$ cat config.mk
export PLATFORM = ihp-sg13g2
export DESIGN_NAME = mux_rr_arbiter
export DESIGN_NICKNAME = d
export VERILOG_FILES = /design/src/rtl/mux_rr_arbiter_pkg.sv /design/src/rtl/mux_rr_arbiter_pick.sv /design/src/rtl/mux_rr_arbiter.sv
export SDC_FILE = /design/constraint.sdc
export NUM_CORES = 1
export LEC_CHECK = 0
export BUFFER_PORTS_ARGS = -buffer_cell sg13g2_buf_2
export CORE_AREA = 20 20 83 86
export DETAILED_ROUTE_END_ITERATION = 10
export DIE_AREA = 0 0 103 106
export PLACE_DENSITY = 0.32
export SKIP_LAST_GASP = 1
export SLEW_MARGIN = 20
export SYNTH_ARGS = -nofsm -noshare
export SYNTH_HDL_FRONTEND = slang
export SYNTH_SLANG_ARGS = --single-unit
$ cat constraint.sdc
create_clock -name CLK -period 0.8 [get_ports CLK]
set_input_delay 0.16 -clock CLK [delete_from_list [all_inputs] [get_ports CLK]]
set_output_delay 0.16 -clock CLK [all_outputs]
set_load 0.005 [all_outputs]
$ cat src/rtl/mux_rr_arbiter_pkg.sv
// Shared constants for the two-requester round-robin arbiter.
// Grant encodings double as the mux select and as the S source tag.
package mux_rr_arbiter_pkg;

   localparam int WIDTH_DEFAULT = 1;

   localparam logic GRANT_I0   = 1'b0;
   localparam logic GRANT_I1   = 1'b1;
   localparam logic LAST_RESET = 1'b1;

endpackage

$ cat src/rtl/mux_rr_arbiter_pick.sv
// Combinational round-robin winner selection between two requesters.
// A tie goes to the requester that was not granted most recently.
module mux_rr_pick
   import mux_rr_arbiter_pkg::*;
(
   input  logic I0_valid,
   input  logic I1_valid,
   input  logic last,
   input  logic accept,
   output logic grant_valid,
   output logic grant
);

   always_comb begin
      grant_valid = 1'b0;
      grant       = GRANT_I0;
      if (accept) begin
         if (I0_valid && I1_valid) begin
            grant_valid = 1'b1;
            grant       = ~last;
         end else if (I1_valid) begin
            grant_valid = 1'b1;
            grant       = GRANT_I1;
         end else if (I0_valid) begin
            grant_valid = 1'b1;
            grant       = GRANT_I0;
         end
      end
   end

endmodule

$ cat src/rtl/mux_rr_arbiter.sv
// Two-requester round-robin arbiter feeding a one-entry registered output stage.
// The winner's payload is steered through a shared 2:1 select path into O_data.
module mux_rr_arbiter
   import mux_rr_arbiter_pkg::*;
#(
   parameter int width = WIDTH_DEFAULT
) (
   input  logic             CLK,
   input  logic             RESET,
   input  logic             I0_valid,
   input  logic [width-1:0] I0_data,
   output logic             I0_ready,
   input  logic             I1_valid,
   input  logic [width-1:0] I1_data,
   output logic             I1_ready,
   output logic             O_valid,
   output logic [width-1:0] O_data,
   input  logic             O_ready,
   output logic             S
);

   logic             o_valid_q, o_valid_d;
   logic [width-1:0] o_data_q, o_data_d;
   logic             s_q, s_d;
   logic             last_q, last_d;

   logic             accept;
   logic             grant_valid;
   logic             grant;
   logic [width-1:0] mux_out;

   assign accept = ~o_valid_q | O_ready;

   mux_rr_pick u_pick (
      .I0_valid    (I0_valid),
      .I1_valid    (I1_valid),
      .last        (last_q),
      .accept      (accept),
      .grant_valid (grant_valid),
      .grant       (grant)
   );

   assign mux_out = (grant == GRANT_I1) ? I1_data : I0_data;

   // Readies are suppressed during reset so no transfer is acknowledged then.
   assign I0_ready = ~RESET & grant_valid & (grant == GRANT_I0) & I0_valid;
   assign I1_ready = ~RESET & grant_valid & (grant == GRANT_I1) & I1_valid;

   always_comb begin
      o_valid_d = o_valid_q;
      o_data_d  = o_data_q;
      s_d       = s_q;
      last_d    = last_q;
      if (grant_valid) begin
         o_valid_d = 1'b1;
         o_data_d  = mux_out;
         s_d       = grant;
         last_d    = grant;
      end else if (accept) begin
         o_valid_d = 1'b0;
      end
   end

   always_ff @(posedge CLK) begin
      if (RESET) begin
         o_valid_q <= 1'b0;
         o_data_q  <= '0;
         s_q       <= GRANT_I0;
         last_q    <= LAST_RESET;
      end else begin
         o_valid_q <= o_valid_d;
         o_data_q  <= o_data_d;
         s_q       <= s_d;
         last_q    <= last_d;
      end
   end

   assign O_valid = o_valid_q;
   assign O_data  = o_data_q;
   assign S       = s_q;

endmodule

=== Word level (Yosys, flattened, before mapping) ===
Index checks and enable logic that the tools add are counted.

* Muxes and demuxes: 10
* Bitwise logic cells: 10
* Reductions and logical operators: 2

{| class="wikitable"
|+ Operator list
! cell !! count
|-
| two-way mux 1 bit || 10
|-
| AND 1 bit || 5
|-
| NOT 1 bit || 4
|-
| nonzero test 2 bit || 1
|-
| logical AND 1 bit || 1
|-
| bitwise OR 1 bit || 1
|}

* Flip-flop bits (word level): 4
* Input port bits: 7
* Output and inout bits: 5
* Logic and storage cells: 26

=== Logic depth before layout (Yosys ltp) ===
Gate-level depths: netlist of the first run.

* Word-level depth: 7
* Depth in mapped cells: 4
* Gate-level depth less buffers: 4

=== Hierarchy ===
Synthesis of the first run repeated with hierarchy kept, for this count alone.

* Cells, all modules: 26
* Area, all modules: 395.5 um2

{| class="wikitable"
|+ By module, submodules not included
! module !! times used !! cells an instance !! area each (um2) !! sequential area each (um2)
|-
| mux_rr_arbiter || 1 || 22 || 364.7 || 196.0
|-
| mux_rr_pick || 1 || 4 || 30.8 || 0.0
|}

=== Worst setup path after synthesis of the first run ===
No wires, ideal clock.

* Kind: input to register
* Start: input port O_ready
* End: register o_data_q, in the netlist O_data
* Library setup time: 0.128 ns
* Data arrival time: 0.524 ns
* Data required time: 0.672 ns
* Path slack: 0.149 ns
* Cell stages on the path: 4
* Buffers on the path: 0
* Cell sequence: nand2b_2 nand3_1 nor2b_1 o21ai_1

* Longest elaborated chain between the ends: 3
* Elaborated cells on any way between the ends: 4
* Classes of those cells: mux: 3; bitwise: 1

{| class="wikitable"
|+ Ends and longest elaborated chain
! element !! RTL line !! source
|-
| from (decl) || mux_rr_arbiter.sv:18 || <nowiki>input logic O_ready,</nowiki>
|-
| bitwise OR 1 bit * || mux_rr_arbiter.sv:32 || <nowiki>assign accept = ~o_valid_q | O_ready;</nowiki>
|-
| two-way mux 1 bit || mux_rr_arbiter_pick.sv:17 || <nowiki>if (accept) begin</nowiki>
|-
| two-way mux 1 bit || mux_rr_arbiter.sv:43 || <nowiki>assign mux_out = (grant == GRANT_I1) ? I1_data : I0_data;</nowiki>
|-
| to (signal assigned) || mux_rr_arbiter.sv:72 || <nowiki>o_data_q <= o_data_d;</nowiki>
|-
| to (decl) || mux_rr_arbiter.sv:23 || <nowiki>logic [width-1:0] o_data_q, o_data_d;</nowiki>
|}

Mark *: on every way between the ends. The rest lies on a longest branch, timed or not.
A chain may end at the register's enable or synchronous reset.

=== Final worst setup path of the first run ===
* Start: register o_valid_q, in the netlist O_valid
* End: output port I1_ready

* Longest elaborated chain between the ends: 6
* Elaborated cells on any way between the ends: 7
* Classes of those cells: mux: 2; bitwise: 5

{| class="wikitable"
|+ Ends and longest elaborated chain
! element !! RTL line !! source
|-
| from (decl) || mux_rr_arbiter.sv:22 || <nowiki>logic o_valid_q, o_valid_d;</nowiki>
|-
| from (signal assigned) || mux_rr_arbiter.sv:71 || <nowiki>o_valid_q <= o_valid_d;</nowiki>
|-
| NOT 1 bit * || mux_rr_arbiter.sv:32 ||
|-
| bitwise OR 1 bit * || mux_rr_arbiter.sv:32 ||
|-
| two-way mux 1 bit || mux_rr_arbiter_pick.sv:17 ||
|-
| AND 1 bit || mux_rr_arbiter.sv:47 || <nowiki>assign I1_ready = ~RESET & grant_valid & (grant == GRANT_I1) & I1_valid;</nowiki>
|-
| AND 1 bit * (2 in a row) || mux_rr_arbiter.sv:47 ||
|-
| to (decl) || mux_rr_arbiter.sv:15 || <nowiki>output logic I1_ready,</nowiki>
|}

Marked as above.

==> results.cfg, run 1 <==
[die]
die_w_um = 103
core.rowCount = 16
die_h_um = 106
dieArea_mm2 = 0.0109
initial_core_util = 0.108
ios = 12
coreArea_mm2 = 0.00377
taps = 0

[timing]
period_share = 1.02
fmax_ghz = 1.23
fin_worst_skew_ns = 0.00229
post-route-min-period_ns = 0.814
finalSetupViolations = 2
hold_viol_final = 0
setup_ws_ns = -0.0141
worstMarginPinSlew_ns = 0.107
rsz0062_at_grt = yes
drv_fanout = 0
slew_headroom = 0.957
slew_violations = 0

[worst_setup_path]
worstSetupPathType = flip-flop to output pin
crit_chain = nand2b_2, nand3_1, nor2_1, buf_2
worst-path-buf-inv = 1
cp_data_arrival_time_ns = 0.65
worstSetupEndpointType = output pin
crit_slowest_cell = dfrbpq_2
slowest_delay_ns = 0.18
r2r_cells = 5
start_kind = flip-flop
reg2reg_to = O_data$_SDFFE_PP0P_
crit_fanout = 4
cp.required_ns = 0.64
reg2reg_slack_ns = 0.08
r2r-start = O_valid$_SDFFE_PP0P_
critPathTopFamily = simple AND/OR/NAND/NOR gates

[grt]
antenna_found_initial = 0
grt_max_degree = 8
globalRouteOverflowTotal = 0
grt_pass1_vias = 271
grt_usage = 0.0159
grt_pass1_wl_mm = 1.64

[route]
ant_nets = 0
wl_per_cell_um = 22.2
first_iter_violations = 15
drc_errors = 0
via_per_inst = 4.61
wl_mm = 1.09
first_pass_iters = 3
vias = 226

[cts]
cts_tree = built
clock_path_buffers = 2
cts-hold-fix-buffers = 0
clock_latency_ns = 0.14
htree_levels = 1
cts.reportedPaths.clkPinSlew_ns = 0.03
clock_sinks = 4
clock-root-buffer = buf_2
numCtsBuffers = 3

[placed_design]
gp_congestion = 0.491
hpwlAfterDp_um = 871
place_inst = 44
numPortBuffers = 11

[power_and_ir_drop]
p_per_area_mw_per_mm2 = 810
cellLeakagePower_nw = 198
peakVddDrop_mv = 1.12

[run_status]
status = finished with violations
violations = setup timing

[finish]
area_delta_synth_final_pct = 48.2
drive_gt1_frac = 0.367
layout.nets = 58
final_core_util = 0.160
mostFrequentLayoutCell = buf_2
antennaDiodeCount = 0
fin_cells = 49
final_cell_mix = 14 x buf_2, 5 x nand2_1, 5 x buf_1

[yosys]
synth.avg_cell_area_um2 = 15.1
synthCells = 27
netlist_top_cells_area = dfrbpq_1 48%, nand3b_1 13%, nand2_1 8.9%, o21ai_1 6.7%, a21oi_1 4.5%
synth_top_area_frac = 0.482
ys_warn_count = 1
yosysTopAreaCell = dfrbpq_1
synth-seq-cells = 4
seq_area_frac_synth = 0.482
ys_types = 12
synth.cell_area_um2 = 406

[worst_hold_path]
min-delay-start = RESET
whs_path_depth = 2
holdPathEnd = O_valid$_SDFFE_PP0P_
hold_path_class = input pin to flip-flop

[run]
drv_cap = 0
-- synth_stat cells --
| library cell | instances |
|---|---|
| nand3_1 | 1 |
| a21oi_1 | 2 |
| nor2b_1 | 2 |
| nand2b_2 | 1 |
| nand3b_1 | 4 |
| inv_1 | 1 |
| nor2_1 | 2 |
| o21ai_1 | 3 |
| tiehi | 1 |
| nand2_1 | 5 |
| dfrbpq_1 | 4 |
| nor3_1 | 1 |
-- final cells by class --
class	count	area [um^2]
clock buffer	3	27.2
fill	293	3170
inverter	1	5.44
multi-input combinational	21	205
sequential	4	200
tie	4	29.0
timing repair buffer	16	136
-- metal layers --
layer   routed length [um]  GRT usage  share of wire
Metal2                 449     0.0276           0.41
Metal3                 640     0.0346           0.59
Metal4                   0          0              0
Metal5                   0          0              0
-- how the worst max path moves through the flow --
stage / startpoint / end / slack (ns) / cells past startpoint
2_1_floorplan: O_ready / O_data$_SDFFE_PP0P_ / 0.15 / 4
3_3_place_gp: O_ready / I0_ready / 0.01 / 5
3_5_place_dp: O_ready / I1_ready / 0.02 / 5
4_1_cts: O_valid$_SDFFE_PP0P_ / I1_ready / -0.03 / 4
5_1_grt: O_valid$_SDFFE_PP0P_ / I1_ready / -0.09 / 4
6_report: O_valid$_SDFFE_PP0P_ / I1_ready / -0.01 / 4
-- cells by family (layout without fill, tap and decap cells) --
logic type             after synthesis  count (layout)  share of synthesized area
other                                1               4                     0.0179
AND/OR/NAND/NOR                     16              16                      0.375
AO/OA/AOI/OAI                        5               5                      0.112
buffers and inverters                1              20                     0.0134
flip-flops                           4               4                      0.482
-- metrics by stage --
stage | hold WS, ns | setup TNS [ns] | worst slack, ns | instance area, um^2 | power (W)
after detailed placement | 0.288 | 0 | 0.0227 | 550 | 0.000358
after global placement | 0.291 | 0 | 0.00961 | 550 | 0.000359
after floorplan | 0.213 | 0 | 0.149 | 428 | 0.000321
final | 0.195 | -0.0176 | -0.0141 | 602 | 0.000488
after global routing | 0.200 | -0.154 | -0.0874 | 602 | 0.000513
after CTS | 0.196 | -0.0532 | -0.0308 | 593 | 0.000493
-- what timing repair did --
action	4_1_cts	5_1_grt
setup buffers	1	1
gates resized for setup	2	1
setup endpoints to repair	2	2
pin swaps	2	2
-- registers in the layout, indices dropped and copies added, names as in the netlist --
signal,cells
O_valid,1
last_q,1
O_data,1
S,1
-- power breakdown --
group	switching [W]	internal [W]
clock	0.0000526	0.0000732
sequential	0.00000597	0.000286
combinational	0.0000324	0.0000371
total	0.0000909	0.000397
Power figures use the tool's default switching activity.
==> run 2: changes to the inputs <==
--- a/config.mk
+++ b/config.mk
@@ -9,7 +9,7 @@
 export CORE_AREA = 20 20 83 86
 export DETAILED_ROUTE_END_ITERATION = 10
 export DIE_AREA = 0 0 103 106
-export PLACE_DENSITY = 0.32
+export PLACE_DENSITY = 0.33
 export SKIP_LAST_GASP = 1
 export SLEW_MARGIN = 20
 export SYNTH_ARGS = -nofsm -noshare
==> run 2 against run 1 <==
  * Clock power barely moved
  * The flow now finishes without violations
  * Combinational power rose by 5.8%
  * Hold slack better by 0.0011 ns
  * Utilization up 0.63 points
  * Global-route usage is 0.087 points lower
  * Highest routed layer unchanged
  * Via count down 0.88%
  * Design area is 3.9% higher
  * Sequential cell count unchanged
  * Sequential power hardly changed
  * Largest power group unchanged
==> results.cfg, run 2 (synthesized netlist as in run 1, its figures left out) <==
[run_status]
status = finished clean

[cts]
cts_tree = built
clock_latency_ns = 0.14
numCtsBuffers = 3
cts.reportedPaths.clkPinSlew_ns = 0.03
clock-root-buffer = buf_2
clock_path_buffers = 2
cts-hold-fix-buffers = 0
clock_sinks = 4
htree_levels = 1

[route]
dr.max_layer_used = Metal3
wl_metal4_um = 0
wl_mm = 1.07
wl_metal2_um = 519
first_iter_violations = 43
vias = 224
ant_nets = 0
wl_per_cell_um = 21.1
first_pass_iters = 4
wl_metal3_um = 554
via_per_inst = 4.39
drc_errors = 0

[worst_hold_path]
holdPathEnd = O_valid$_SDFFE_PP0P_
whs_path_depth = 2
min-delay-start = RESET
hold_path_class = input pin to flip-flop

[worst_setup_path]
reg2reg_slack_ns = 0.04
cp_data_arrival_time_ns = 0.62
start_kind = flip-flop
worstSetupPathType = flip-flop to output pin
crit_fanout = 4
r2r-start = last_q$_SDFFE_PP1P_
worstSetupEndpointType = output pin
r2r_cells = 6
cp.required_ns = 0.64
reg2reg_to = O_data$_SDFFE_PP0P_

[timing]
fin_worst_skew_ns = 0.00104
drv_fanout = 0
worstMarginPinSlew_ns = 0.114
finalSetupViolations = 0
post-route-min-period_ns = 0.782
rsz0062_at_grt = yes
tns_ns = 0
hold_viol_final = 0
period_share = 0.977
slew_violations = 0
slew_headroom = 0.955
fmax_ghz = 1.28

[die]
taps = 0
dieArea_mm2 = 0.0109
ios = 12
coreArea_mm2 = 0.00377
die_h_um = 106
core.rowCount = 16
initial_core_util = 0.108
die_w_um = 103

[placed_design]
hpwlAfterDp_um = 869
numPortBuffers = 11
place_area_um2 = 552
gp_congestion = 0.478

[finish]
area_delta_synth_final_pct = 54.0
drive_gt1_frac = 0.412
layout.nets = 60
antennaDiodeCount = 0
final_cell_mix = 15 x buf_2, 6 x buf_1, 4 x tiehi, 4 x nand3b_1
fillCellCount = 290
final_area_um2 = 626
mostFrequentLayoutCell = buf_2

[power_and_ir_drop]
peakVddDrop_mv = 5.56
cellLeakagePower_nw = 197
p_per_area_mw_per_mm2 = 784

[grt]
grt_max_degree = 8
grt_pass1_wl_mm = 1.51
grt_pass1_vias = 251
grt_usage = 0.0150
antenna_found_initial = 0
globalRouteOverflowTotal = 0

[run]
drv_cap = 0
## run 2: changes by cell type in the layout (fill, tap and decap cells not counted), sizes merged
cell and delta:
buf +2
## run 2: where the power goes
group	total [W]	switching, W	internal (W)
Sequential	0.000293	0.00000620	0.000286
Combinational	0.0000735	0.0000331	0.0000404
Clock	0.000125	0.0000515	0.0000731
Total	0.000491	0.0000908	0.000400
## run 2: how the worst max path moves through the flow
stage,from,end,slack [ns],depth (start not counted)
3_3_place_gp,O_ready,I1_ready,0.04,5
4_1_cts,O_valid$_SDFFE_PP0P_,I1_ready,-0.006,4
6_report,last_q$_SDFFE_PP1P_,I1_ready,0.02,4
2_1_floorplan,O_ready,O_data$_SDFFE_PP0P_,0.15,4
3_5_place_dp,O_ready,I1_ready,0.05,5
5_1_grt,O_valid$_SDFFE_PP0P_,I1_ready,-0.04,4
## run 2: critical path, stage by stage (launching register included)
cell	delay, ns
dfrbpq_2	0.20
nand2_2	0.03
nand3_1	0.10
nor2_1	0.08
buf_2	0.08
## run 2: timing repair
item                       4_1_cts  5_1_grt
pin swaps                        1        2
gates cloned                     0        0
resized for setup                1        4
setup buffers                    1        3
setup endpoints to repair        2        2
## run 2: final cells by class
type	instances	area [um^2]	share of cell area
repair buffers	18	152	0.243
clock buffers	3	27.2	0.0435
tie cells	4	29.0	0.0464
multi-input cells	21	212	0.339
flip-flops and latches	4	200	0.319
inverters	1	5.44	0.00870
## run 2: per-layer routing
layer	up-vias	global-route usage
Metal1	138	-
Metal2	86	0.0290
Metal3	0	0.0306
Metal4	0	0
Metal5	-	0
## run 2: per-stage QoR
stage	setup slack, ns	std cells	power (W)	utilization	hold slack [ns]
final	0.0182	51	0.000491	0.166	0.197
after global routing	-0.0423	51	0.000519	0.166	0.202
after CTS	-0.00579	48	0.000490	0.157	0.199
after detailed placement	0.0475	44	0.000358	0.146	0.288
after global placement	0.0408	44	0.000359	0.146	0.293
after floorplan	0.149	30	0.000321	-	0.213
==> run 3: changes to the inputs <==
--- a/config.mk
+++ b/config.mk
@@ -9,9 +9,10 @@
 export CORE_AREA = 20 20 83 86
 export DETAILED_ROUTE_END_ITERATION = 10
 export DIE_AREA = 0 0 103 106
-export PLACE_DENSITY = 0.33
+export PLACE_DENSITY = 0.32
 export SKIP_LAST_GASP = 1
 export SLEW_MARGIN = 20
 export SYNTH_ARGS = -nofsm -noshare
 export SYNTH_HDL_FRONTEND = slang
+export SYNTH_HIERARCHICAL = 1
 export SYNTH_SLANG_ARGS = --single-unit
==> run 3 against run 2 <==
  * The flow now finishes with violations (setup timing)
  * Sequential power about the same
  * Power increased by 0.89%
  * Hold slack improved by 0.0050 ns
  * Worst setup slack got worse by 0.12 ns
  * Design area up 2.3%
  * Clock power down 3%
  * Critical path type unchanged
  * Critical endpoint unchanged
  * Largest power group unchanged
==> results.cfg, run 3 <==
[finish]
fillCellCount = 288
multi_input_area_um2 = 185
fin_cells = 52
final_cell_mix = 15 x buf_2, 8 x buf_1, 4 x tiehi
antennaDiodeCount = 0
final_area_um2 = 640
drive_gt1_frac = 0.500
layout.nets = 61
mostFrequentLayoutCell = buf_2
area_delta_synth_final_pct = 61.9
seqCellArea_um2 = 198

[placed_design]
numPortBuffers = 11
hpwlAfterDp_um = 803
gp_congestion = 0.460
place_inst = 47
place_area_um2 = 570

[timing]
period_share = 1.13
finalSetupViolations = 2
post-route-min-period_ns = 0.902
hold_viol_final = 0
rsz0062_at_grt = yes
finalHoldWorstSlack_ns = 0.201
drv_fanout = 0
worstMarginPinSlew_ns = 0.0995
slew_violations = 0
fin_worst_skew_ns = 0.00144
setup_ws_ns = -0.102
slew_headroom = 0.960
fmax_ghz = 1.11

[cts]
clock_latency_ns = 0.13
htree_levels = 1
cts_tree = built
clock_path_buffers = 2
numCtsBuffers = 3
clock_sinks = 4
clock-root-buffer = buf_2
cts.reportedPaths.clkPinSlew_ns = 0.03

[die]
dieArea_mm2 = 0.0109
die_w_um = 103
taps = 0
initial_core_util = 0.105
ios = 12
die_h_um = 106
coreArea_mm2 = 0.00377
core.rowCount = 16

[yosys]
netlist_top_cells_area = dfrbpq_1 50%, a21oi_1 11%, o21ai_1 6.9%, inv_1 5.5%, nand2_1 5.5%
ys_types = 12
yosysTopAreaCell = dfrbpq_1
synth-seq-cells = 4
synth.most_common_cell = a21oi_1
synth.cell_area_um2 = 396
ys_warn_count = 4
synth_common_cells = 5 x a21oi_1, 4 x dfrbpq_1, 4 x inv_1, 3 x nand2_1, 3 x o21ai_1
synth_top_area_frac = 0.495
synthCells = 26
synth.avg_cell_area_um2 = 15.2
seq_area_frac_synth = 0.495
ys.flop_type = dfrbpq_1

[worst_setup_path]
crit_top_cell = nand2_2
reg2reg_slack_ns = 0.02
crit_slowest_cell = dfrbpq_2
start_kind = flip-flop
crit_chain = nand2b_2, nand2_2, a21oi_2, nand2_2, nor3_2, buf_2
crit_end = I1_ready
worstSetupEndpointType = output pin
r2r_cells = 7
crit_start = O_valid$_SDFFE_PP0P_
r2r-start = O_valid$_SDFFE_PP0P_
reg2reg_to = O_data$_SDFFE_PP0P_
cp_data_arrival_time_ns = 0.74
slowest_delay_ns = 0.18
cp.required_ns = 0.64
crit_fanout = 3
worstSetupPathType = flip-flop to output pin

[power_and_ir_drop]
peakVddDrop_mv = 2.73
seqPwrFrac = 0.594
switching_share = 0.190
combPwrFrac = 0.162
p_int_w = 0.000401
power.total_w = 0.000495
p_per_area_mw_per_mm2 = 773
cellLeakagePower_nw = 196
power_frac_clock = 0.244
power.switching_w = 0.0000940

[grt]
grt_max_degree = 7
globalRouteOverflowTotal = 0
antenna_found_initial = 0
grt_pass1_vias = 251
grt_usage = 0.0140
grt_pass1_wl_mm = 1.56

[run_status]
status = finished with violations
violations = setup timing

[run]
drv_cap = 0

[route]
ant_nets = 0
first_iter_violations = 2
wl_um = 978
via_per_inst = 4.81
vias = 250
first_pass_iters = 2
drc_errors = 0
wl_per_cell_um = 18.8

[worst_hold_path]
hold_path_class = input pin to flip-flop
## run 3: cell count changes after synthesis, moves of 2 or more
cell	change
inv_1	+3
nand3b_1	-4
nor2_1	-2
nand2_1	-2
nor2b_1	-2
a21oi_1	+3
## run 3: worst min-delay path by stage
stage | start | endpoint | depth (start not counted)
2_1_floorplan | RESET | O_valid$_SDFFE_PP0P_ | 1
3_3_place_gp | S$_SDFFE_PP0P_ | S$_SDFFE_PP0P_ | 2
3_5_place_dp | S$_SDFFE_PP0P_ | S$_SDFFE_PP0P_ | 2
4_1_cts | RESET | O_valid$_SDFFE_PP0P_ | 2
5_1_grt | RESET | S$_SDFFE_PP0P_ | 2
6_report | RESET | S$_SDFFE_PP0P_ | 2
## run 3: final cells by class
| class | instances | share of cell area |
|---|---|---|
| Clock buffer | 3 | 0.0425 |
| Inverter | 5 | 0.0538 |
| Multi-Input combinational cell | 16 | 0.289 |
| Sequential cell | 4 | 0.309 |
| Tie cell | 4 | 0.0453 |
| Timing Repair Buffer | 20 | 0.261 |
## run 3: kinds of logic (layout without fill, tap and decap cells)
logic type / after synthesis / count (layout) / share of synthesized area
AO/OA/AOI/OAI: 8 / 8 / 0.183
buffers and inverters: 5 / 28 / 0.0826
flip-flops: 4 / 4 / 0.495
other: 1 / 4 / 0.0183
AND/OR/NAND/NOR: 8 / 8 / 0.220
## run 3: through the flow
stage | TNS, ns | setup slack [ns] | utilization
floorplan | 0 | 0.0191 | -
global placement | -0.449 | -0.136 | 0.151
detailed placement | -0.432 | -0.139 | 0.151
CTS | -0.202 | -0.108 | 0.169
global route | -0.369 | -0.165 | 0.170
finish | -0.180 | -0.102 | 0.170
## run 3: power by group through the flow
| stage | clock [W] | sequential [W] | combinational [W] |
|---|---|---|---|
| CTS | 0.000124 | 0.000293 | 0.0000819 |
| global placement | 0 | 0.000294 | 0.0000739 |
| detailed placement | 0 | 0.000294 | 0.0000733 |
| global route | 0.000142 | 0.000295 | 0.0000923 |
| finish | 0.000121 | 0.000294 | 0.0000801 |
| floorplan | 0 | 0.000294 | 0.0000311 |
## run 3: repair_timing
action	CTS	global route
setup endpoints to repair	3	5
setup buffers	4	2
pin swaps	3	2
gates resized for setup	4	3
hold buffers	0	0
## run 3: per-layer routing
metal   wire length, um  vias up  global-route usage
Metal2              552      114              0.0395
Metal4                0        0                   0
Metal1                -      136                   -
Metal5                0        -                   0
Metal3              426        0              0.0194
## run 3: critical path, delay by kind of cell (launching register included)
kind | cells | cell delay, ns
AO/OA/AOI/OAI | 1 | 0.10
buffers and inverters | 1 | 0.09
flip-flops | 1 | 0.18
AND/OR/NAND/NOR | 4 | 0.23
